$ cat src/rtl/mux_ctrl_seq.sv
// Registered N:1 duty-word selector with manual and auto-scan modes, updated only on upd strobes.
// Optional MUX_CTRL_SEQ_SYNC_EN adds 2-flop synchronizers on sel and mode.
module mux_ctrl_seq #(
    parameter int WIDTH   = 7,
    parameter int NCH     = 4,
    parameter int SELW    = 2,
    parameter int DWELL_W = 8
) (
    input  logic                   clk,
    input  logic                   rst_n,
    input  logic [NCH*WIDTH-1:0]   d_in,
    input  logic [SELW-1:0]        sel,
    input  logic                   mode,
    input  logic [DWELL_W-1:0]     dwell,
    input  logic                   upd,
    output logic [WIDTH-1:0]       y,
    output logic [SELW-1:0]        ch,
    output logic                   sw
);
    localparam logic [SELW-1:0] LAST = SELW'(NCH - 1);

    typedef enum logic {MANUAL, AUTO} state_t;

    state_t             state, state_nx;
    logic [DWELL_W-1:0] cnt, cnt_nx;
    logic [SELW-1:0]    ch_nx, sel_c, sel_u;
    logic               mode_u;
    logic [WIDTH-1:0]   words [NCH];

`ifdef MUX_CTRL_SEQ_SYNC_EN
    logic [SELW-1:0] sel_s1, sel_s2;
    logic            mode_s1, mode_s2;

    always_ff @(posedge clk or negedge rst_n) begin
        if (!rst_n) begin
            sel_s1  <= '0;
            sel_s2  <= '0;
            mode_s1 <= 1'b0;
            mode_s2 <= 1'b0;
        end else begin
            sel_s1  <= sel;
            sel_s2  <= sel_s1;
            mode_s1 <= mode;
            mode_s2 <= mode_s1;
        end
    end

    assign sel_u  = sel_s2;
    assign mode_u = mode_s2;
`else
    assign sel_u  = sel;
    assign mode_u = mode;
`endif

    // Out-of-range selects land on the last channel.
    assign sel_c = (sel_u > LAST) ? LAST : sel_u;

    for (genvar g = 0; g < NCH; g++) begin : g_word
        assign words[g] = d_in[g*WIDTH +: WIDTH];
    end

    always_comb begin
        state_nx = state;
        cnt_nx   = cnt;
        ch_nx    = ch;
        case (state)
            MANUAL: begin
                if (mode_u) begin
                    state_nx = AUTO;
                    cnt_nx   = '0;
                end else begin
                    ch_nx = sel_c;
                end
            end
            AUTO: begin
                if (!mode_u) begin
                    state_nx = MANUAL;
                    cnt_nx   = '0;
                    ch_nx    = sel_c;
                end else if (cnt >= dwell) begin
                    // dwell is live: lowering it below cnt forces an advance.
                    cnt_nx = '0;
                    ch_nx  = (ch == LAST) ? '0 : ch + 1'b1;
                end else begin
                    cnt_nx = cnt + 1'b1;
                end
            end
            default: state_nx = MANUAL;
        endcase
    end

    always_ff @(posedge clk or negedge rst_n) begin
        if (!rst_n) begin
            state <= MANUAL;
            cnt   <= '0;
            ch    <= '0;
            y     <= '0;
            sw    <= 1'b0;
        end else if (upd) begin
            state <= state_nx;
            cnt   <= cnt_nx;
            ch    <= ch_nx;
            y     <= words[ch_nx];
            sw    <= (ch_nx != ch);
        end else begin
            sw <= 1'b0;
        end
    end
endmodule

$ cat config.mk
export PLATFORM = ihp-sg13g2
export DESIGN_NAME = mux_ctrl_seq
export DESIGN_NICKNAME = d
export VERILOG_FILES = /design/src/rtl/mux_ctrl_seq.sv
export SDC_FILE = /design/constraint.sdc
export NUM_CORES = 1
export LEC_CHECK = 0
export BUFFER_PORTS_ARGS = -buffer_cell sg13g2_buf_2
export CORE_MARGIN = 20
export CORE_UTILIZATION = 40
export DETAILED_ROUTE_END_ITERATION = 8
export SLEW_MARGIN = 5
export SYNTH_ARGS = -nofsm -noshare
export SYNTH_HDL_FRONTEND = slang
export SYNTH_SLANG_ARGS = --single-unit
export TNS_END_PERCENT = 10
$ cat constraint.sdc
create_clock -name clk -period 2.1 [get_ports clk]
set_clock_uncertainty 0.2 [all_clocks]
set_input_delay 0.21 -clock clk [delete_from_list [all_inputs] [get_ports clk]]
set_output_delay 0.21 -clock clk [all_outputs]
set_load 0.05 [all_outputs]
==> metrics.cfg <==
[global_routing]
grt_pass1_wl_mm = 17.9
overflow = 0
grt_max_degree = 9
grt_antenna_before_repair = 0
grtUsageTotal_pct = 6.97
grt_pass1_vias = 2860

[floorplan]
initial_core_util_pct = 42.4
coreArea_mm2 = 0.0110
die_h_um = 148
dieWidth_um = 148
ios = 52
fp-row-count = 27
dieArea_mm2 = 0.0219
tapCellCount = 0

[clock_network]
cts_tree = built
clk_pin_slew_ps = 40
cts_sinks = 19
root_buffer = buf_4
numCtsBuffers = 5
htree_levels = 2
clock_latency_ps = 180
cts_max_path_buffers = 2

[detailed_routing]
drt_first_pass_iters = 5
wl_metal2_mm = 5.73
wl_per_cell_um = 25.3
drt_iter0_markers = 236
drc_errors = 0
wl_metal3_mm = 5.22
routed-via-count = 2940
via_per_inst = 6.55
wirelength_mm = 11.4
dr_wl_metal4_um = 413
antenna_left = 0

[worst_setup_path]
r2r-start = cnt[2]
criticalPathCategory = flip-flop to flip-flop
crit_path_end = cnt[1]
worstPathArrival_ps = 1810
r2r_cells = 10
path_cells = xor2_1 > a221oi_1 > a221oi_1 > buf_1 > buf_1 > o21ai_1 > nand2_1 > nand3_1 > o21ai_1 > a21o_1
critPathSlowestCell = nand3_1
cp_data_required_time_ps = 1970
cpPeakStageDelay_ps = 330
r2r_end = cnt[1]
critPathCaptureType = flip-flop
crit_fanout = 7
startpoint = cnt[2]
startpoint_type = flip-flop
reg2reg_slack_ps = 160

[final_layout]
diodes = 0
drive_above_1_share_pct = 15.1
fillerInstances = 731
nets = 492
seqCellArea_um2 = 931
instances_no_fill = 449
area_growth_syn_to_layout_pct = 9.98
multiInputGateArea_mm2 = 0.00317

[placed_design]
dpl.hpwl_mm = 9.32
port_buffers = 51
place_inst = 441
gp_congestion = 0.544

[power]
max-vdd-ir-drop_mv = 3.80
internal_power_uw = 785
switching_share_pct = 30.3
seq_power_share_pct = 48.9
netSwitchingPower_uw = 341
p_leak_uw = 0.377
power_density_mw_per_mm2 = 220
combPwrFrac_pct = 36.2
clkPwrFrac_pct = 14.9

[timing]
setup_violations = 0
drv_fanout = 0
tightestPinTransition_ps = 387
slew_violations = 0
period_minus_slack_ps = 1940
fin_setup_tns_ps = 0
clock.fmax_ghz = 0.515
max_slew_margin_pct = 84.6
fin_crit_sh_pct = 92.6
finalHoldViolations = 0
grt_setup_unrepaired = yes

[synthesis]
synthTopCellsByCount = nand2_1, buf_1, a22oi_1
synth_top_area_share_pct = 20.0
synth_top_flop_cell = dfrbpq_1
synth.most_common_cell = nand2_1
ys_types = 30
synth_area_leaders = dfrbpq_1, mux2_1, a22oi_1
synth_fp_nets = 439
ys_seq_area_share_pct = 20.0
ys_seq_elements = 19
synth_top_area_cell = dfrbpq_1
syn_inst = 397
syn_area_mm2 = 0.00465
avgSynthCellArea_um2 = 11.7
ys_warn_count = 1

[worst_hold_path]
hp-class = input pin to flip-flop

[outcome]
status = finished clean

[run]
drv_cap = 0

## cells by family (layout without fill, tap and decap cells)
family	after synthesis	count (layout)	synth area share (%)
buf+inv	72	124	11.9
flops	19	19	20.0
compound gates	103	103	24.5
simple gates	175	175	32.9
xor+xnor	3	3	0.936
mux	25	25	9.79
## layout make-up
| cell class | count | area share, % |
|---|---|---|
| Clock inverter | 1 | 0.106 |
| Timing Repair Buffer | 93 | 15.7 |
| Multi-Input combinational cell | 306 | 61.9 |
| Clock buffer | 5 | 1.42 |
| Sequential cell | 19 | 18.2 |
| Inverter | 25 | 2.70 |
## what timing repair did
item | CTS | global route
endpoints found under the setup margin | 0 | 2
resized for setup | 0 | 3
hold buffers | 0 | 0
setup buffers | 0 | 2
hold endpoints to repair | 0 | 0
## power by group through the flow
stage / Combinational, uW / Clock [uW] / Sequential [uW]
finish: 408 / 168 / 552
global route: 441 / 188 / 555
CTS: 405 / 174 / 552
detailed placement: 403 / 0 / 557
global placement: 400 / 0 / 557
floorplan: 239 / 0 / 604
## state kept, by name, summed over array words and instances, names as in the netlist
| name | flops |
|---|---|
| ch | 2 |
| y | 7 |
| cnt | 8 |
| sw | 1 |
| state | 1 |
## critical path, delay by kind of cell, from the launching register on
family	cells	cell delay, ps
buf+inv	2	170
flops	1	240
compound gates	5	670
xor+xnor	1	130
simple gates	2	410
## layer usage
layer	vias to the layer above	GRT usage [%]	share of wire, %
Metal2	1318	17.2	50
Metal4	0	0	3.6
Metal1	1527	-	-
Metal5	-	0	0
Metal3	95	11.4	46
## metrics by stage
stage          area [um^2]  worst slack, ps  hold slack, ps  power [uW]  util [%]
6_report              5120              156            20.8        1130      46.6
5_1_grt               5120             16.4            25.4        1180      46.6
4_1_cts               5090              106            14.6        1130      46.4
3_5_place_dp          5020             89.1             111         961      45.7
2_1_floorplan         4650              400             100         843         -
3_3_place_gp          5020              127             109         957      45.7
## worst min-delay path by stage
| stage | to | slack, ps | cells after the start | startpoint |
|---|---|---|---|---|
| final | ch[1] | 20 | 2 | upd |
| after CTS | ch[1] | 10 | 2 | upd |
| after global routing | ch[1] | 30 | 2 | upd |
| after global placement | y[1] | 110 | 2 | y[1] |
| after detailed placement | y[1] | 110 | 2 | y[1] |
| after floorplan | cnt[3] | 100 | 1 | cnt[3] |
## placed cells by master (no fill, tap or decap), types with 7 or more instances in the layout
cell type	instances
inv_1	25
nand3_1	34
nor3_1	14
buf_1	34
a21oi_1	7
o21ai_1	26
mux2_1	24
a221oi_1	8
dfrbpq_1	19
and2_1	15
nor2b_1	8
nand2_1	39
a21o_1	25
nand4_1	17
nor2_1	30
buf_2	57
a22oi_1	36
Note: power is estimated with default switching activity, not from simulation.
